The PDK used here is ASAP7 with modified .lib files: the timing, capacitance and power values were changed, while the .lef, .gds and wire RC files are unchanged. All results below are for the modified .lib, and differ from what the original PDK gives.

File: config.mk
export PLATFORM = asap7
export DESIGN_NAME = slice_gather_flat
export DESIGN_NICKNAME = d
export VERILOG_FILES = /design/src/rtl/slice_gather_if.sv /design/src/rtl/slice_gather.sv /design/src/flat_wrapper.sv
export SDC_FILE = /design/constraint.sdc
export NUM_CORES = 1
export LEC_CHECK = 0
export BUFFER_PORTS_ARGS = -buffer_cell BUFx2_ASAP7_75t_R
export CORE_MARGIN = 1.2
export CORE_UTILIZATION = 50
export CORNER = TC
export DETAILED_ROUTE_END_ITERATION = 8
export GPL_TIMING_DRIVEN = 0
export PLACE_DENSITY = 0.79
export SLEW_MARGIN = 10
export SYNTH_ARGS = -nofsm -noshare
export SYNTH_HDL_FRONTEND = slang
export SYNTH_SLANG_ARGS = --single-unit
export TC_NLDM_LIB_FILES = /design/modified/asap7sc7p5t_AO_RVT_TT_nldm_211120.lib /design/modified/asap7sc7p5t_INVBUF_RVT_TT_nldm_220122.lib /design/modified/asap7sc7p5t_OA_RVT_TT_nldm_211120.lib /design/modified/asap7sc7p5t_SIMPLE_RVT_TT_nldm_211120.lib /design/modified/asap7sc7p5t_SEQ_RVT_TT_nldm_220123.lib
File: constraint.sdc
# times in ps, capacitances in fF
create_clock -name clk -period 1145 [get_ports clk]
set_input_delay 114.5 -clock clk [delete_from_list [all_inputs] [get_ports clk]]
set_output_delay 114.5 -clock clk [all_outputs]
set_load 0.5 [all_outputs]
File: src/rtl/slice_gather_if.sv
// Slice input and assembled-word output channels of slice_gather.
interface slice_gather_if;
    logic        in_valid;
    logic        in_ready;
    logic [1:0]  in_lane;
    logic [11:0] in_data;
    logic        out_valid;
    logic        out_ready;
    logic [40:0] out_data;
    logic [3:0]  out_miss;
    logic        out_tmo;

    // Producer of slices / consumer of words.
    modport master (
        output in_valid, in_lane, in_data, out_ready,
        input  in_ready, out_valid, out_data, out_miss, out_tmo
    );

    // The reassembly stage itself.
    modport slave (
        input  in_valid, in_lane, in_data, out_ready,
        output in_ready, out_valid, out_data, out_miss, out_tmo
    );
endinterface

File: src/rtl/slice_gather.sv
// Gathers three 12-bit slices and one 5-bit tail slice into a 41-bit word.
// Missing lanes are filled with FILL_BIT and flagged; a timer bounds the
// collection phase. The output register lets one word wait in FULL while
// the previous one is stalled downstream.
module slice_gather #(
    parameter logic FILL_BIT = 1'b0,
    parameter int   TIMEOUT  = 64
) (
    input  logic          clk,
    input  logic          rst,
    input  logic          start,
    input  logic [3:0]    lane_en,
    slice_gather_if.slave bus,
    output logic          err
);
    localparam logic [1:0] IDLE     = 2'd0;
    localparam logic [1:0] COLLECT  = 2'd1;
    localparam logic [1:0] FULL     = 2'd2;
    localparam logic [7:0] TMR_LAST = 8'(TIMEOUT - 1);

    logic [1:0]  state_reg, state_next;
    logic [3:0]  mask_reg, rcvd_reg, rcvd_next, new_bit;
    logic [40:0] asm_reg, asm_next;
    logic [7:0]  tmr_reg;
    logic        tmo_reg;
    logic        out_valid_reg, out_tmo_reg, err_reg;
    logic [40:0] out_data_reg;
    logic [3:0]  out_miss_reg;

    logic collect, accept, lane_ok, done, tmr_hit, xfer;

    assign collect   = (state_reg == COLLECT);
    assign accept    = collect && bus.in_valid;
    assign lane_ok   = accept && mask_reg[bus.in_lane] && !rcvd_reg[bus.in_lane];
    assign new_bit   = lane_ok ? (4'b0001 << bus.in_lane) : 4'b0000;
    assign rcvd_next = rcvd_reg | new_bit;
    assign done      = (rcvd_next == mask_reg);
    assign tmr_hit   = (tmr_reg == TMR_LAST);
    assign xfer      = (state_reg == FULL) && (!out_valid_reg || bus.out_ready);

    // Per-lane field update: a lane's field takes the slice only on the
    // cycle its first valid slice is accepted.
    genvar gi;
    generate
        for (gi = 0; gi < 3; gi++) begin : g_lane
            assign asm_next[gi*12 +: 12] = new_bit[gi] ? bus.in_data
                                                       : asm_reg[gi*12 +: 12];
        end
    endgenerate
    assign asm_next[40:36] = new_bit[3] ? bus.in_data[4:0] : asm_reg[40:36];

    // Assembly FSM next-state decode.
    always_comb begin
        state_next = state_reg;
        case (state_reg)
            IDLE:    if (start) state_next = (lane_en == 4'd0) ? FULL : COLLECT;
            COLLECT: if (done || tmr_hit) state_next = FULL;
            FULL:    if (xfer) state_next = IDLE;
            default: state_next = IDLE;
        endcase
    end

    // Assembly state, lane bookkeeping and collection timer.
    always_ff @(posedge clk) begin
        if (rst) begin
            state_reg <= IDLE;
            mask_reg  <= 4'd0;
            rcvd_reg  <= 4'd0;
            asm_reg   <= {41{FILL_BIT}};
            tmr_reg   <= 8'd0;
            tmo_reg   <= 1'b0;
        end else begin
            state_reg <= state_next;
            if (state_reg == IDLE && start) begin
                mask_reg <= lane_en;
                rcvd_reg <= 4'd0;
                asm_reg  <= {41{FILL_BIT}};
                tmr_reg  <= 8'd0;
                tmo_reg  <= 1'b0;
            end else if (collect) begin
                rcvd_reg <= rcvd_next;
                asm_reg  <= asm_next;
                if (!done) begin
                    if (tmr_hit) tmo_reg <= 1'b1;
                    else         tmr_reg <= tmr_reg + 8'd1;
                end
            end
        end
    end

    // Output register: a transfer from FULL wins over a drain.
    always_ff @(posedge clk) begin
        if (rst) begin
            out_valid_reg <= 1'b0;
            out_data_reg  <= 41'd0;
            out_miss_reg  <= 4'd0;
            out_tmo_reg   <= 1'b0;
        end else if (xfer) begin
            out_valid_reg <= 1'b1;
            out_data_reg  <= asm_reg;
            out_miss_reg  <= ~rcvd_reg;
            out_tmo_reg   <= tmo_reg;
        end else if (out_valid_reg && bus.out_ready) begin
            out_valid_reg <= 1'b0;
        end
    end

    // Protocol error pulse: dropped slice or start outside IDLE.
    always_ff @(posedge clk) begin
        if (rst) err_reg <= 1'b0;
        else     err_reg <= (accept && !lane_ok) || (start && state_reg != IDLE);
    end

    assign bus.in_ready  = collect;
    assign bus.out_valid = out_valid_reg;
    assign bus.out_data  = out_data_reg;
    assign bus.out_miss  = out_miss_reg;
    assign bus.out_tmo   = out_tmo_reg;
    assign err           = err_reg;
endmodule

File: src/flat_wrapper.sv
// flat-port wrapper written by rule: the top's interface ports become plain ports
module slice_gather_flat 
#(
    parameter logic FILL_BIT = 1'b0,
    parameter int   TIMEOUT  = 64
)
  (clk, rst, start, lane_en, err, bus_in_valid, bus_in_lane, bus_in_data, bus_out_ready, bus_in_ready, bus_out_valid, bus_out_data, bus_out_miss, bus_out_tmo);
  slice_gather_if bus_i ();
  input  logic clk;
  input  logic rst;
  input  logic start;
  input  logic [3:0] lane_en;
  output logic err;
  input wire logic [$bits(bus_i.in_valid)-1:0] bus_in_valid;
  input wire logic [$bits(bus_i.in_lane)-1:0] bus_in_lane;
  input wire logic [$bits(bus_i.in_data)-1:0] bus_in_data;
  input wire logic [$bits(bus_i.out_ready)-1:0] bus_out_ready;
  output wire logic [$bits(bus_i.in_ready)-1:0] bus_in_ready;
  output wire logic [$bits(bus_i.out_valid)-1:0] bus_out_valid;
  output wire logic [$bits(bus_i.out_data)-1:0] bus_out_data;
  output wire logic [$bits(bus_i.out_miss)-1:0] bus_out_miss;
  output wire logic [$bits(bus_i.out_tmo)-1:0] bus_out_tmo;
  assign bus_i.in_valid = bus_in_valid;
  assign bus_i.in_lane = bus_in_lane;
  assign bus_i.in_data = bus_in_data;
  assign bus_i.out_ready = bus_out_ready;
  assign bus_in_ready = bus_i.in_ready;
  assign bus_out_valid = bus_i.out_valid;
  assign bus_out_data = bus_i.out_data;
  assign bus_out_miss = bus_i.out_miss;
  assign bus_out_tmo = bus_i.out_tmo;
  slice_gather #(.FILL_BIT(FILL_BIT), .TIMEOUT(TIMEOUT)) u_core (.clk(clk), .rst(rst), .start(start), .lane_en(lane_en), .bus(bus_i), .err(err));
endmodule
File: asap7_excerpts/config.mk
# From asap7/config.mk (excerpt)
# The design's config.mk overrides what is set with ?=.
export DONT_USE_CELLS          = *x1p*_ASAP7* *xp*_ASAP7*
export DONT_USE_CELLS          += SDF* ICG*
export IO_PLACER_H             ?= M4
export IO_PLACER_V             ?= M5
export PLACE_DENSITY ?= 0.60
export MIN_ROUTING_LAYER       ?= M2
export MIN_CLK_ROUTING_LAYER   ?= M4
export MAX_ROUTING_LAYER       ?= M7
File: asap7_excerpts/tech.lef
# From asap7/lef/asap7_tech_1x_201209.lef (excerpt)
LAYER M2
  TYPE ROUTING ;
  DIRECTION HORIZONTAL ;
  WIDTH 0.018 ;
  PITCH 0.045 0.036 ;
END M2
LAYER M3
  TYPE ROUTING ;
  DIRECTION VERTICAL ;
  PITCH 0.036 ;
  WIDTH 0.018 ;
END M3
LAYER M4
  TYPE ROUTING ;
  DIRECTION HORIZONTAL ;
  PITCH 0.048 ;
  WIDTH 0.024 ;
END M4
LAYER M5
  TYPE ROUTING ;
  DIRECTION VERTICAL ;
  PITCH 0.048 ;
  WIDTH 0.024 ;
END M5
LAYER M6
  TYPE ROUTING ;
  DIRECTION HORIZONTAL ;
  PITCH 0.064 ;
  WIDTH 0.032 ;
END M6
LAYER M7
  TYPE ROUTING ;
  DIRECTION VERTICAL ;
  PITCH 0.064 ;
  WIDTH 0.032 ;
  TYPE ROUTING ;
  DIRECTION VERTICAL ;
END M7
# From asap7/lef/asap7sc7p5t_28_R_1x_220121a.lef (excerpt)
SITE asap7sc7p5t
  CLASS CORE ;
  SIZE 0.054 BY 0.270 ;
END asap7sc7p5t
File: asap7_excerpts/setRC.tcl
# From asap7/setRC.tcl (excerpt)
# kohm/um and fF/um, for estimates until the routed wires are extracted.
set_layer_rc -layer M2 -resistance 4.62311E-02 -capacitance 1.84542E-01
set_layer_rc -layer M3 -resistance 3.63251E-02 -capacitance 1.53955E-01
set_layer_rc -layer M4 -resistance 2.03083E-02 -capacitance 1.89434E-01
set_layer_rc -layer M5 -resistance 1.93005E-02 -capacitance 1.71593E-01
set_layer_rc -layer M6 -resistance 1.18619E-02 -capacitance 1.76146E-01
set_layer_rc -layer M7 -resistance 1.25311E-02 -capacitance 1.47030E-01
set_wire_rc -signal -resistance 3.23151E-02 -capacitance 1.73323E-01
set_wire_rc -clock -resistance 5.13971E-02 -capacitance 1.44549E-01
File: asap7_excerpts/modified/cells.lib
/* modified .lib (not the original values) */
/* An excerpt, not the whole library; the values are the modified ones that the flow read. Cells:
   for some kinds of gate, the type with the most total area after synthesis of the first run. It
   also covers part of the worst setup path after layout of the first run. Delay tables are given
   for some arcs of that path, cut to the rows and columns near its slews and loads. The other
   tables are samples, cut to their first index points. All files have the units and conditions of
   the first. Everything else is left out. */
/* /design/modified/asap7sc7p5t_AO_RVT_TT_nldm_211120.lib (modified) */
library (asap7sc7p5t_AO_RVT_TT_nldm_211120) {
  delay_model : table_lookup;
  capacitive_load_unit (1,ff);
  leakage_power_unit : "1pW";
  time_unit : "1ps";
  voltage_unit : "1V";
  nom_voltage : 0.7;
  lu_table_template (delay_template_7x7_x1) {
    variable_1 : input_net_transition;
    variable_2 : total_output_net_capacitance;
  }
  cell (AO21x1_ASAP7_75t_R) {
    area : 0.08748;
    leakage_power () {
      value : 265.719;
    }
    pin (Y) {
      direction : output;
      function : "(A1 * A2) + (B)";
    }
    pin (A1) {
      direction : input;
      capacitance : 0.511543;
    }
    pin (A2) {
      direction : input;
      capacitance : 0.524418;
    }
    pin (B) {
      direction : input;
      capacitance : 0.525078;
    }
  }
  cell (AO31x2_ASAP7_75t_R) {
    area : 0.23328;
    pin (Y) {
      direction : output;
      function : "(A1 * A2 * A3) + (B)";
      timing () {
        related_pin : "A3";
        timing_sense : positive_unate;
        timing_type : combinational;
        cell_fall (delay_template_7x7_x1) {
          index_1 ("10, 20");
          index_2 ("5.76, 11.52, 23.04");
          values ( \
            "43.8691, 58.0506, 85.6021", \
            "47.7109, 61.8947, 89.456" \
          );
        }
      }
    }
    pin (A1) {
      direction : input;
      capacitance : 1.01896;
    }
    pin (A2) {
      direction : input;
      capacitance : 0.948465;
    }
    pin (A3) {
      direction : input;
      capacitance : 0.938998;
    }
    pin (B) {
      direction : input;
      capacitance : 0.838833;
    }
  }
  cell (AOI211x1_ASAP7_75t_R) {
    area : 0.17496;
    pin (Y) {
      direction : output;
      function : "(!A1 * !B * !C) + (!A2 * !B * !C)";
      timing () {
        related_pin : "A2";
        timing_sense : negative_unate;
        timing_type : combinational;
        cell_fall (delay_template_7x7_x1) {
          index_1 ("5, 10, 20");
          index_2 ("2.88, 5.76, 11.52");
          values ( \
            "40.0335, 64.128, 112.014", \
            "42.2899, 66.4234, 114.305", \
            "46.9723, 70.9071, 118.973" \
          );
        }
      }
    }
    pin (A1) {
      direction : input;
      capacitance : 0.755644;
    }
    pin (A2) {
      direction : input;
      capacitance : 0.832653;
    }
    pin (B) {
      direction : input;
      capacitance : 0.810218;
    }
    pin (C) {
      direction : input;
      capacitance : 0.887055;
    }
  }
}
/* /design/modified/asap7sc7p5t_INVBUF_RVT_TT_nldm_220122.lib (modified) */
library (asap7sc7p5t_INVBUF_RVT_TT_nldm_211120) {
  lu_table_template (delay_template_7x7_x1) {
    variable_1 : input_net_transition;
    variable_2 : total_output_net_capacitance;
  }
  power_lut_template (power_template_7x7_x1) {
    variable_1 : input_transition_time;
    variable_2 : total_output_net_capacitance;
  }
  cell (BUFx2_ASAP7_75t_R) {
    area : 0.0729;
    leakage_power () {
      value : 249.66;
    }
    pin (Y) {
      direction : output;
      function : "A";
      internal_power () {
        related_pin : "A";
        rise_power (power_template_7x7_x1) {
          index_1 ("5, 10, 20");
          index_2 ("1.44, 2.88");
          values ( \
            "0.137296, 0.143862", \
            "0.134417, 0.140438", \
            "0.128423, 0.132267" \
          );
        }
      }
    }
    pin (A) {
      direction : input;
      capacitance : 0.55565;
    }
  }
  cell (BUFx6f_ASAP7_75t_R) {
    area : 0.1458;
    pin (Y) {
      direction : output;
      function : "A";
      timing () {
        related_pin : "A";
        timing_sense : positive_unate;
        timing_type : combinational;
        cell_fall (delay_template_7x7_x1) {
          index_1 ("40, 80, 160");
          index_2 ("5.76, 11.52");
          values ( \
            "26.6421, 30.1509", \
            "34.302, 37.9572", \
            "44.6906, 48.6872" \
          );
        }
      }
    }
    pin (A) {
      direction : input;
      capacitance : 1.25098;
    }
  }
  cell (INVx1_ASAP7_75t_R) {
    area : 0.04374;
    leakage_power () {
      value : 81.8541;
    }
    pin (Y) {
      direction : output;
      function : "!A";
      timing () {
        related_pin : "A";
        timing_sense : negative_unate;
        timing_type : combinational;
        cell_rise (delay_template_7x7_x1) {
          index_1 ("5, 10, 20");
          index_2 ("0.72, 1.44");
          values ( \
            "10.7061, 15.2539", \
            "13.484, 18.0046", \
            "17.9695, 23.6663" \
          );
        }
      }
    }
    pin (A) {
      direction : input;
      capacitance : 0.483544;
    }
  }
}
/* /design/modified/asap7sc7p5t_OA_RVT_TT_nldm_211120.lib (modified) */
library (asap7sc7p5t_OA_RVT_TT_nldm_211120) {
  lu_table_template (delay_template_7x7_x1) {
    variable_1 : input_net_transition;
    variable_2 : total_output_net_capacitance;
  }
  power_lut_template (power_template_7x7_x1) {
    variable_1 : input_transition_time;
    variable_2 : total_output_net_capacitance;
  }
  cell (OA211x2_ASAP7_75t_R) {
    area : 0.11664;
    leakage_power () {
      value : 359.672;
    }
    pin (Y) {
      direction : output;
      function : "(A1 * B * C) + (A2 * B * C)";
      internal_power () {
        related_pin : "C";
        when : "(!A1 * A2 * B)";
        rise_power (power_template_7x7_x1) {
          index_1 ("5, 10, 20");
          index_2 ("1.44, 2.88, 5.76");
          values ( \
            "0.147785, 0.15264, 0.158842", \
            "0.146237, 0.151201, 0.157829", \
            "0.145135, 0.149718, 0.155948" \
          );
        }
      }
    }
    pin (A1) {
      direction : input;
      capacitance : 0.468568;
    }
    pin (A2) {
      direction : input;
      capacitance : 0.496232;
    }
    pin (B) {
      direction : input;
      capacitance : 0.37806;
    }
    pin (C) {
      direction : input;
      capacitance : 0.388276;
    }
  }
  cell (OAI21x1_ASAP7_75t_R) {
    area : 0.11664;
    pin (Y) {
      direction : output;
      function : "(!A1 * !A2) + (!B)";
      timing () {
        related_pin : "A1";
        timing_sense : negative_unate;
        timing_type : combinational;
        cell_rise (delay_template_7x7_x1) {
          index_1 ("5, 10, 20");
          index_2 ("0.72, 1.44, 2.88");
          values ( \
            "12.088, 15.4222, 22.0395", \
            "13.8629, 17.2306, 23.8896", \
            "17.5444, 21.0869, 27.7691" \
          );
        }
      }
    }
    pin (A1) {
      direction : input;
      capacitance : 1.0679;
    }
    pin (A2) {
      direction : input;
      capacitance : 0.914397;
    }
    pin (B) {
      direction : input;
      capacitance : 1.20066;
    }
  }
}
/* /design/modified/asap7sc7p5t_SIMPLE_RVT_TT_nldm_211120.lib (modified) */
library (asap7sc7p5t_SIMPLE_RVT_TT_nldm_211120) {
  lu_table_template (delay_template_7x7_x1) {
    variable_1 : input_net_transition;
    variable_2 : total_output_net_capacitance;
  }
  cell (AND2x2_ASAP7_75t_R) {
    area : 0.08748;
    leakage_power () {
      value : 187.233;
    }
    pin (Y) {
      direction : output;
      function : "(A * B)";
      timing () {
        related_pin : "A";
        timing_sense : positive_unate;
        timing_type : combinational;
        cell_fall (delay_template_7x7_x1) {
          index_1 ("80, 160");
          index_2 ("1.44, 2.88");
          values ( \
            "66.3752, 71.8067", \
            "88.5187, 94.5305" \
          );
        }
      }
    }
    pin (A) {
      direction : input;
      capacitance : 0.396327;
    }
    pin (B) {
      direction : input;
      capacitance : 0.431584;
    }
  }
  cell (AND3x2_ASAP7_75t_R) {
    area : 0.10206;
    pin (Y) {
      direction : output;
      function : "(A * B * C)";
      timing () {
        related_pin : "C";
        timing_sense : positive_unate;
        timing_type : combinational;
        cell_rise (delay_template_7x7_x1) {
          index_1 ("5, 10, 20, 40");
          index_2 ("1.44, 2.88");
          values ( \
            "44.987, 51.6393", \
            "46.5621, 53.2465", \
            "49.3406, 56.0115", \
            "54.3648, 61.1117" \
          );
        }
      }
    }
    pin (A) {
      direction : input;
      capacitance : 0.484176;
    }
    pin (B) {
      direction : input;
      capacitance : 0.45166;
    }
    pin (C) {
      direction : input;
      capacitance : 0.478973;
    }
  }
  cell (NAND2x1_ASAP7_75t_R) {
    area : 0.08748;
    leakage_power () {
      value : 156.013;
    }
    pin (Y) {
      direction : output;
      function : "(!A) + (!B)";
      timing () {
        related_pin : "A";
        timing_sense : negative_unate;
        timing_type : combinational;
        cell_rise (delay_template_7x7_x1) {
          index_1 ("5, 10");
          index_2 ("0.72, 1.44");
          values ( \
            "9.02808, 11.6069", \
            "10.5205, 13.184" \
          );
        }
      }
    }
    pin (A) {
      direction : input;
      capacitance : 0.841656;
    }
    pin (B) {
      direction : input;
      capacitance : 0.841781;
    }
  }
  cell (NOR2x1_ASAP7_75t_R) {
    area : 0.08748;
    leakage_power () {
      value : 104.22;
    }
    pin (Y) {
      direction : output;
      function : "(!A * !B)";
      timing () {
        related_pin : "A";
        timing_sense : negative_unate;
        timing_type : combinational;
        cell_rise (delay_template_7x7_x1) {
          index_1 ("5, 10, 20");
          index_2 ("0.72, 1.44, 2.88");
          values ( \
            "8.9263, 11.6247, 16.9406", \
            "10.3724, 13.0921, 18.4357", \
            "12.6685, 15.6948, 21.067" \
          );
        }
      }
    }
    pin (A) {
      direction : input;
      capacitance : 1.14155;
    }
    pin (B) {
      direction : input;
      capacitance : 1.15959;
    }
  }
  cell (OR3x1_ASAP7_75t_R) {
    area : 0.08748;
    leakage_power () {
      value : 216.342;
    }
    pin (Y) {
      direction : output;
      function : "(A) + (B) + (C)";
      timing () {
        related_pin : "A";
        timing_sense : positive_unate;
        timing_type : combinational;
        cell_rise (delay_template_7x7_x1) {
          index_1 ("5, 10, 20");
          index_2 ("0.72, 1.44, 2.88");
          values ( \
            "14.5021, 17.8378, 24.177", \
            "16.3286, 19.658, 26.0072", \
            "19.4624, 22.7999, 29.156" \
          );
        }
      }
    }
    pin (A) {
      direction : input;
      capacitance : 0.615169;
    }
    pin (B) {
      direction : input;
      capacitance : 0.575184;
    }
    pin (C) {
      direction : input;
      capacitance : 0.575482;
    }
  }
}
/* /design/modified/asap7sc7p5t_SEQ_RVT_TT_nldm_220123.lib (modified) */
library (asap7sc7p5t_SEQ_RVT_TT_nldm_220123) {
  lu_table_template (delay_template_7x7) {
    variable_1 : input_net_transition;
    variable_2 : total_output_net_capacitance;
  }
  power_lut_template (passive_power_template_7x1) {
    variable_1 : input_transition_time;
  }
  cell (DFFHQNx1_ASAP7_75t_R) {
    area : 0.2916;
    leakage_power () {
      value : 438.798;
    }
    pin (QN) {
      direction : output;
      function : "IQN";
      timing () {
        related_pin : "CLK";
        timing_sense : non_unate;
        timing_type : rising_edge;
        cell_rise (delay_template_7x7) {
          index_1 ("5, 10");
          index_2 ("0.72, 1.44, 2.88");
          values ( \
            "43.1348, 47.6178, 54.9193", \
            "44.7224, 49.2105, 56.5136" \
          );
        }
      }
    }
    pin (CLK) {
      direction : input;
      capacitance : 0.52221;
      internal_power () {
        when : "(!D * !QN)";
        fall_power (passive_power_template_7x1) {
          index_1 ("5, 10, 20");
          values ( \
            "0.45907, 0.456324, 0.451605" \
          );
        }
      }
    }
    pin (D) {
      direction : input;
      capacitance : 0.614704;
    }
    ff (IQN,IQNN) {
      clocked_on : "CLK";
      next_state : "!D";
    }
  }
}
The following results are with the modified .lib, not the original.
# --- Use of the excerpt's cells after synthesis of the first run ---
synth_cells_by_type:
  columns: ["lib_cell", "count", "area_um2"]
  rows:
  - ["DFFHQNx1", 108, 31.493]
  - ["OA211x2", 98, 11.431]
  - ["BUFx2", 123, 8.967]
  - ["NAND2x1", 99, 8.661]
  - ["INVx1", 62, 2.712]
  - ["AND2x2", 9, 0.787]
  - ["OR3x1", 9, 0.787]
  - ["OAI21x1", 6, 0.700]
  - ["AO21x1", 6, 0.525]
  - ["NOR2x1", 6, 0.525]
  - ["AO31x2", 1, 0.233]
  - ["AOI211x1", 1, 0.175]
  - ["BUFx6f", 1, 0.146]
  - ["AND3x2", 1, 0.102]
  - ["types not in the excerpt (14)", 31, 3.674]
  - ["all cells", 561, 70.917]

# --- Slew, load and delay along the final worst setup path of the first run ---
# Loads are pin plus wire capacitance. Wire resistance can move a delay away from a plain table lookup.
layout_launch:
  path_type: "input port to flip-flop"
  input_arrival_ps: 114.5
layout_arcs:
  columns: ["lib_cell", "arc", "edges", "wire_delay_in_ps", "in_slew_ps", "fanout", "load_cap_fF", "arc_delay_ps", "out_arrival_ps"]
  rows:
  - ["BUFx2", "A to Y", "rise to rise", 0.1, 0.3, 9, 6.52, 23.2, 137.8]
  - ["AND2x2", "B to Y", "rise to rise", 1.2, 30.8, 1, 0.85, 40.0, 179.0]
  - ["AO211x2", "B to Y", "rise to rise", 0.1, 15.2, 1, 0.90, 36.4, 215.4]
  - ["AOI211x1", "A2 to Y", "rise to fall", 0.1, 16.0, 9, 6.79, 77.5, 293.0]
  - ["AND2x2", "A to Y", "fall to fall", 0.3, 141.8, 2, 1.54, 83.9, 377.2]
  - ["OA33x2", "A3 to Y", "fall to fall", 0.2, 23.3, 1, 1.04, 50.4, 427.7]
  - ["AO31x2", "A3 to Y", "fall to fall", 0.1, 17.7, 7, 8.28, 52.2, 480.0]
  - ["BUFx6f", "A to Y", "fall to fall", 1.7, 49.8, 10, 8.47, 29.2, 511.0]
  - ["OAI21x1", "A1 to Y", "fall to rise", 2.1, 16.8, 1, 0.55, 15.6, 528.6]
  - ["AND3x2", "C to Y", "rise to rise", 0.0, 18.1, 1, 0.74, 45.5, 574.2]
layout_capture:
  arrival_ps: 574.3
  required_time_ps: 1191.9
  setup_slack_ps: 617.6

The following results are with the modified .lib, not the original.
==> metrics, run 1 <==
CTS Hold Bufs=0; FF-to-FF path depth=9; crit start category=primary input; largest net degree at the start of global routing=18; fmax=1900 MHz; final hold vios=0; global route total overflow=0; synthesized flop and latch total=roughly 110; DRC=0; R2R Path Start=u_core.mask_reg[1]$_SDFFE_PP0P_; post-synth top area share=about 44%; TritonCTS buffer count=9; DR vias/cell=6.38; Rows=between 40 and 50; CTS tree=done; DR iter-0 viols=98; Setup TNS Final=0 ps; status=complete, no violations; MaxCap Viol Count=0; critical path type=primary input to flip-flop; routability cong.=between 0.5 and 0.6; Final ANT Viol Nets=0; Mean Syn Cell Area=0.126 µm²; Design Area, Final=80.4 µm²; largest vdd supply drop=~0.89 mV; Period minus WS final=527 ps; Initial Utilization=between 50% and 60%; RSZ-0062 raised after global routing=false; vias in the first global route=between 4000 and 5000; WP data arrival=between 500 and 600 ps; max-slew violations=0; CORE AREA=between 100 and 150 µm²; Cell Pwr Density=between 2000 and 2500 mW/mm²; Routed WL per cell=between 1.5 and 2 µm; Crit path required time=between 1000 and 1500 ps; clk sinks=approximately 110; die area=205 µm²; Port Buffers=71; Global Route Usage Sum=7.75%; post-synthesis sequential area ratio=between 40 and 50%; synth-to-layout area growth=13.4%; H-Tree Depth=3; syn nets=around 580; hold crit path type=flip-flop to flip-flop; async set or reset register ratio after synthesis=0%; CP max FO=10; Yosys warning total=1; Hold Path Sink=u_core.tmr_reg[6]$_SDFFE_PP0P_; die height=~14 µm; hpwl dp=976 µm; Leak=~160 nW; clock latency on the worst-skew pair=~60 ps; Hold Path Stages=1; Final setup viols=0; Area contributors post-synth=DFFHQNx1 (44%), OA211x2 (16%), BUFx2 (13%); Storage cell area=approximately 31 µm²; WL final=around 1.3 mm; root buf cell=BUFx4; ant diodes=0; Worst Max-Slew Pin Slew=146 ps; top_reg_cell synth=DFFHQNx1; die span in x=~14 µm; FF-to-FF setup slack=638 ps; placed inst area=~79 µm²; Multi-input gate area=~28 µm²; io pins=72; 1st-pass router iterations=3; Post-CTS Setup Repair Bufs=0; fillcell total=around 740; total number of vias=between 4000 and 5000; CTS resizes=0; global-route wire length before repair=~2.1 mm; CTS max path bufs=2; min-delay src=u_core.tmr_reg[6]$_SDFFE_PP0P_; # nets final=666; Clock Skew=just under 5 ps; layout cell share with drive strength beyond 1=between 50% and 60%; Clock Pin Slew Worst Setup and Hold Paths=about 28 ps; Yosys top cell by area=DFFHQNx1; Post-Syn Area=~71 µm²; relative slew slack=~54%; fin crit share=between 40% and 50%; Worst R2R End=u_core.tmr_reg[5]$_SDFFE_PP0P_; Gate Count Post-Synth=approximately 560; Cell variety after synth=28; Setup crit end kind=flip-flop
==> routing by layer <==
layer | part of all wire, % | vias up | global-route usage [%] | routed length (µm)
M7 | 0 | - | 0 | 0
M5 | 2.8 | 0 | 2.54 | 36
M6 | 0 | 0 | 0 | 0
M3 | 51 | 226 | 15.8 | 651
M1 | - | 1927 | - | -
M2 | 39 | 2481 | 17.1 | 495
M4 | 7.9 | 48 | 2.19 | 101
==> report_power, final <==
| part | internal (mW) | switching (mW) | leakage [nW] |
|---|---|---|---|
| registers | 0.0969 | 0.00251 | 45.4 |
| clock network | 0.0145 | 0.0403 | 3.30 |
| logic | 0.0167 | 0.0193 | 108 |
==> critical path, stage by stage <==
cell and delay [ps]:
BUFx2 23, AND2x2 40, AO211x2 36, AOI211x1 78, AND2x2 84, OA33x2 50
AO31x2 52, BUFx6f 29, OAI21x1 16, AND3x2 46
==> synthesized netlist by cell type, types with 2 or more instances <==
library cell / n
AND4x1: 2
INVx1: 62
AO211x2: 2
NAND2x1: 99
AO21x1: 6
AND4x2: 2
OR3x1: 9
OAI21x1: 6
AND2x2: 9
OR2x2: 3
DFFHQNx1: 108
OA211x2: 98
OA33x2: 2
BUFx2: 123
NOR2x1: 6
NOR3x1: 2
AND3x1: 2
OA21x2: 10
==> area by class of cell <==
type	instances	share of cell area [%]
sequential	108	39.2
multi-input combinational	266	34.3
buffer	124	11.3
timing repair buffer	71	6.44
inverter	63	3.45
tap	86	3.12
clock buffer	10	1.23
clock inverter	6	1.02
==> worst max path at each step <==
stage | startpoint | to | slack [ps] | depth (start not counted)
after floorplan | bus_in_lane[0] | u_core.tmr_reg[5]$_SDFFE_PP0P_ | 625 | 9
after global placement | bus_in_lane[0] | u_core.tmr_reg[5]$_SDFFE_PP0P_ | 560 | 10
after detailed placement | bus_in_lane[0] | u_core.tmr_reg[5]$_SDFFE_PP0P_ | 558 | 10
after CTS | bus_in_lane[0] | u_core.tmr_reg[5]$_SDFFE_PP0P_ | 625 | 10
after global routing | bus_in_lane[0] | u_core.tmr_reg[5]$_SDFFE_PP0P_ | 618 | 10
final | bus_in_lane[0] | u_core.tmr_reg[5]$_SDFFE_PP0P_ | 618 | 10
==> layout by cell type, fill, tap and decap left out, drive strengths merged <==
| cell | netlist | layout |
|---|---|---|
| AND2 | 10 | 10 |
| AND3 | 3 | 3 |
| AND4 | 4 | 4 |
| AO21 | 6 | 6 |
| AO211 | 2 | 2 |
| AO22 | 1 | 1 |
| AO221 | 1 | 1 |
| AO31 | 1 | 1 |
| AOI21 | 1 | 1 |
| AOI211 | 1 | 1 |
| BUF | 124 | 205 |
| CKINVDC | 0 | 1 |
| DFFHQN | 108 | 108 |
| INV | 63 | 68 |
| NAND2 | 99 | 99 |
| NOR2 | 6 | 6 |
| NOR3 | 2 | 2 |
| OA21 | 10 | 10 |
| OA211 | 98 | 98 |
| OA33 | 2 | 2 |
| OAI21 | 6 | 6 |
| OR2 | 3 | 3 |
| OR3 | 9 | 9 |
| OR4 | 1 | 1 |
==> stage by stage <==
stage | utilization, % | std cells | setup slack (ps) | hold slack (ps) | power, mW
after detailed placement | 57.2 | 718 | 558 | 60.0 | 0.140
after global routing | 58.6 | 734 | 618 | 60.6 | 0.198
after floorplan | - | 561 | 625 | 55.8 | 0.129
after CTS | 58.6 | 734 | 625 | 59.5 | 0.192
final | 58.6 | 734 | 618 | 58.3 | 0.190
after global placement | 57.2 | 718 | 560 | 57.3 | 0.139
==> logic make-up (layout without fill, tap and decap cells) <==
| family | count (synthesis) | count (layout) | synth area share [%] |
|---|---|---|---|
| AOI/OAI and AO/OA | 129 | 129 | 21.5 |
| buffers and inverters | 187 | 274 | 16.8 |
| DFF | 108 | 108 | 44.4 |
| and+or+nand+nor | 137 | 137 | 17.4 |
Note: power is estimated with default switching activity, not from simulation.
==> run 2: changes to the inputs <==
ABC_AREA = 1   (was not set)
clock period = 530 ps   (was 1145 ps; I/O delays follow)
The following results are with the modified .lib, not the original.
==> metrics, run 2 <==
status=complete, no violations; WP data arrival=between 400 and 500 ps; Leak=157 nW; Post-CTS Setup Repair Bufs=0; largest vdd supply drop=1.89 mV; Crit path required time=slightly below 600 ps; Mean Syn Cell Area=about 0.13 µm²; CP cell instances=INVx1, NAND3x1, NAND3x1, NOR2x2, NAND3x2, NAND2x2, NAND2x1, NAND2x1, NAND2x1, OAI21x1, BUFx6f, NAND2x1, OAI21x1, INVx2; RSZ-0062 raised after global routing=false; Post-Syn Area=77.1 µm²; CTS resizes=0; Area contributors post-synth=DFFHQNx1 (41%), NAND2x1 (14%), OA211x2 (13%); fin crit share=slightly below 70%; Gate Count Post-Synth=around 610; Clk pwr share=20.0%; DR iter-0 viols=71; Initial Utilization=between 50% and 60%; largest net degree at the start of global routing=18; Port Buffers=between 60 and 70; fmax=about 2700 MHz; Layout Cells excl Fill=about 800; post-synthesis sequential area ratio=about two fifths; die height=14.8 µm; R2R Path Start=u_core.rcvd_reg[2]$_SDFFE_PP0P_; DR vias/cell=roughly 6.2; async set or reset register ratio after synthesis=0%; io pins=72; hold crit path type=primary input to flip-flop; H-Tree Depth=3; final hold vios=0; Internal Pwr Total=between 300 and 400 µW; worst hold slack=roughly 7.9 ps; clk sinks=between 100 and 150; total number of vias=about 4800; Yosys warning total=1; M2 WL=521 µm; Yosys top cell by area=DFFHQNx1; Worst R2R End=u_core.state_reg[0]$_SDFFE_PP0P_; Routed WL per cell=approximately 1.8 µm; critical path type=flip-flop to flip-flop; placed inst area=approximately 85 µm²; MaxCap Viol Count=0; Worst path max stage delay=a little under 70 ps; critical path's slowest cell=DFFHQNx1; worst path bufs/invs=3; global route total overflow=0; synthesized flop and latch total=108; die span in x=roughly 15 µm; M4 WL=between 100 and 150 µm; top_reg_cell synth=DFFHQNx1; highest-count cells in the layout ignoring fill and taps=BUFx2 (182), NAND2x1 (123), DFFHQNx1 (108); Final ANT Viol Nets=0; synth-to-layout area growth=12.3%; FF-to-FF path depth=14; Clock Skew=5.73 ps; CTS max path bufs=2; routability cong.=0.543; 1st-pass router iterations=3; Clock Pin Slew Worst Setup and Hold Paths=31 ps; Cell variety after synth=26; hpwl dp=1.07 mm; CORE AREA=150 µm²; CTS Hold Bufs=0; most frequent cells after synthesis=NAND2x1 (123), BUFx2 (113), DFFHQNx1 (108), OA211x2 (87), INVx1 (69); combinational fraction of design power=a little under two fifths; DRC=0; Critical Path Most Common Cell=NAND2x1; Cell Pwr Density=between 7000 and 8000 mW/mm²; Setup crit end kind=flip-flop; WL final=1.37 mm; layout cell share with drive strength beyond 1=a little under half; # nets final=roughly 700; ant diodes=0; relative slew slack=approximately half; placed insts=approximately 760; Routed M3 length=roughly 700 µm; sw frac=between 30% and 40%; max-slew violations=0; CTS tree=done; Setup TNS Final=0 ps; commonest non-fill, non-tap cell in the layout=BUFx2; global-route wire length before repair=approximately 2.2 mm; Util after Layout=around 58%; root buf cell=BUFx4; clock latency on the worst-skew pair=about 63 ps; P_sw=approximately 230 µW; syn nets=628; Period minus WS final=between 300 and 400 ps; CP max FO=10; post-synth top area share=just over 40%; crit start category=flip-flop; Global Route Usage Sum=approximately 8.1%; family with the most delay on the worst path=simple AND/OR/NAND/NOR gates; vias in the first global route=around 4800; die area=between 200 and 250 µm²; Design Area, Final=86.6 µm²; Rows=between 40 and 50; min-delay src=rst; Hold Path Stages=2; most frequent cell after synthesis=NAND2x1; TritonCTS buffer count=9; Final setup viols=0; Hold Path Sink=u_core.err$_SDFF_PP0_; Worst Max-Slew Pin Slew=approximately 160 ps; FF-to-FF setup slack=166 ps; Reg power frac=~43%
## run 2: stage by stage
step | setup WS, ps | total power [mW]
after detailed placement | 171 | 0.501
after floorplan | 203 | 0.443
after CTS | 167 | 0.616
after global routing | 149 | 0.638
after global placement | 176 | 0.497
final | 166 | 0.611
## run 2: how the worst max path moves through the flow
stage | start | end | slack, ps | cells past startpoint
detailed placement | u_core.rcvd_reg[2]$_SDFFE_PP0P_ | u_core.state_reg[0]$_SDFFE_PP0P_ | 171 | 14
CTS | u_core.rcvd_reg[2]$_SDFFE_PP0P_ | u_core.state_reg[0]$_SDFFE_PP0P_ | 167 | 14
floorplan | u_core.rcvd_reg[2]$_SDFFE_PP0P_ | u_core.state_reg[0]$_SDFFE_PP0P_ | 203 | 14
global placement | u_core.rcvd_reg[2]$_SDFFE_PP0P_ | u_core.state_reg[0]$_SDFFE_PP0P_ | 176 | 14
finish | u_core.rcvd_reg[2]$_SDFFE_PP0P_ | u_core.state_reg[0]$_SDFFE_PP0P_ | 166 | 14
global route | u_core.rcvd_reg[2]$_SDFFE_PP0P_ | u_core.state_reg[0]$_SDFFE_PP0P_ | 149 | 14
## run 2: cell type report
cell class / instances / area, µm²
tap: 90 / 2.62
sequential: 108 / 31.5
multi-input combinational: 306 / 33.4
fill: 770 / 63.7
clock buffer: 11 / 1.15
buffer: 116 / 8.68
clock inverter: 4 / 0.685
inverter: 75 / 3.47
timing repair buffer: 69 / 5.03
## run 2: cells by family after synthesis
logic type	Yosys count	share of synthesized area, %
buffers and inverters	191	15.8
and+or+nand+nor	185	24.9
AOI/OAI and AO/OA	113	16.9
DFF	108	40.9
xor gates and xnor gates	8	1.66
## run 2: routing by layer
metal,share of wire [%],track usage (%)
M7,0,0
M6,0,0
M5,2.6,1.97
M4,8.0,3.09
M3,51,17.1
M2,38,17.1
## run 2: power by group through the flow
stage,registers [mW],logic [mW],clock network (mW)
2_1_floorplan,0.269,0.174,0
3_3_place_gp,0.270,0.227,0
3_5_place_dp,0.270,0.230,0
4_1_cts,0.261,0.231,0.124
5_1_grt,0.263,0.244,0.131
6_report,0.261,0.228,0.122
==> run 3: changes to the inputs <==
clock period = 370 ps   (was 530 ps; I/O delays follow)
The following results are with the modified .lib, not the original.
==> metrics, run 3 (synthesis results as in run 2) <==
# nets final=~720; Routed WL per cell=between 1.5 and 2 µm; Final setup viols=0; hold crit path type=primary input to flip-flop; Period minus WS final=~350 ps; global route total overflow=0; M4 WL=about 120 µm; total number of vias=around 4900; CP max FO=10; final hold vios=0; 1st-pass router iterations=2; layout cell share with drive strength beyond 1=49.1%; M2 WL=between 500 and 600 µm; DR vias/cell=roughly 6.2; critical path type=flip-flop to flip-flop; Clock Pin Slew Worst Setup and Hold Paths=29 ps; global-route wire length before repair=~2.2 mm; ant diodes=0; worst hold slack=between 3 and 4 ps; synth-to-layout area growth=13.2%; RSZ-0062 raised after global routing=false; CORE AREA=around 150 µm²; Crit path required time=about 420 ps; Clock Skew=~5 ps; clk sinks=between 100 and 150; Setup TNS Final=0 ps; Global Route Usage Sum=between 8 and 9%; Rows=between 40 and 50; routability cong.=around 0.54; Routed M3 length=~710 µm; max-slew violations=0; die height=14.8 µm; die area=~220 µm²; CTS max path bufs=2; highest-count cells in the layout ignoring fill and taps=BUFx2 (187), NAND2x1 (123), DFFHQNx1 (108); status=complete, no violations; io pins=72; WP data arrival=407 ps; hpwl dp=~1.1 mm; WL final=between 1 and 1.5 mm; H-Tree Depth=3; Setup crit end kind=flip-flop; fin crit share=about 95%; DP Worst Slack=11.0 ps; largest net degree at the start of global routing=18; vias in the first global route=roughly 4800; Worst Max-Slew Pin Slew=about 160 ps; root buf cell=BUFx4; commonest non-fill, non-tap cell in the layout=BUFx2; largest vdd supply drop=between 2 and 3 mV; Port Buffers=69; Initial Utilization=roughly half; DRC=0; fillcell total=between 700 and 800; relative slew slack=between 40 and 50%; Cell Pwr Density=~10000 mW/mm²; Final ANT Viol Nets=0; slack of the critical path=17.5 ps; CTS tree=done; Leak=159 nW; clock latency on the worst-skew pair=62 ps; fmax=between 2000 and 3000 MHz; TritonCTS buffer count=9; DR iter-0 viols=82; die span in x=14.8 µm; crit start category=flip-flop; MaxCap Viol Count=0
## run 3: changes by cell type in the layout (fill, tap and decap cells not counted)
cell	before	now
NOR2x2	1	2
NOR2x1	18	17
BUFx3	0	2
INVx1	69	65
INVx2	3	7
BUFx2	182	187
## run 3: power breakdown
part	internal (mW)	leakage (nW)	total (mW)	switching (mW)
Sequential	0.353	45.6	0.374	0.0208
Clock	0.0496	3.58	0.175	0.125
Combinational	0.142	110	0.328	0.185
## run 3: metal layers
metal,GRT usage [%],part of all wire [%],vias to the layer above
M1,-,-,2026
M2,17.2,37,2630
M3,17.3,52,194
M4,3.00,8.5,49
M5,1.97,2.6,0
M6,0,0,0
M7,0,0,-
## run 3: timing repair
| item | 4_1_cts | 5_1_grt |
|---|---|---|
| endpoints found under the hold margin | 5 | 1 |
| hold buffers | 4 | 1 |
| setup buffers | 0 | 2 |
| setup endpoints to repair | 0 | 2 |
| gates resized for setup | 0 | 5 |
## run 3: final cells by class
type / count / area (µm²) / area share, %
multi-input cells: 306 / 33.5 / 38.4
flip-flops and latches: 108 / 31.5 / 36.1
plain buffers: 116 / 8.68 / 9.94
repair buffers: 76 / 5.57 / 6.38
inverters: 75 / 3.53 / 4.04
well taps: 90 / 2.62 / 3.01
clock buffers: 11 / 1.15 / 1.32
clock inverters: 4 / 0.685 / 0.786
## run 3: worst max-delay path: stages, from the launching register on
cell	delay [ps]
DFFHQNx1	66
INVx4	22
NAND2x2	19
INVx5	22
NAND3x2	16
NOR2x2	26
NAND3x2	35
NAND2x2	15
NAND2x1	12
NAND2x1	9
NAND2x1	12
OAI21x1	17
BUFx6f	27
NAND2x1	13
OAI21x1	13
INVx2	13
## run 3: final timing paths
path,endpoint,cells past startpoint,slack [ps],startpoint
worst max-delay path,u_core.state_reg[0]$_SDFFE_PP0P_,15,18,u_core.state_reg[0]$_SDFFE_PP0P_
worst min register to register,u_core.tmo_reg$_SDFFE_PP0P_,1,65,u_core.tmo_reg$_SDFFE_PP0P_
worst max register to register,u_core.state_reg[0]$_SDFFE_PP0P_,15,18,u_core.state_reg[0]$_SDFFE_PP0P_
worst min-delay path,u_core.err$_SDFF_PP0_,3,3,start
## run 3: metrics by stage
| stage | cells | instance area [µm²] | power, mW | utilization (%) |
|---|---|---|---|---|
| floorplan | 605 | 77.1 | 0.634 | - |
| global placement | 764 | 84.7 | 0.711 | 56.4 |
| detailed placement | 764 | 84.7 | 0.717 | 56.4 |
| CTS | 783 | 86.9 | 0.883 | 57.8 |
| global route | 786 | 87.2 | 0.916 | 58.1 |
| finish | 786 | 87.2 | 0.876 | 58.1 |
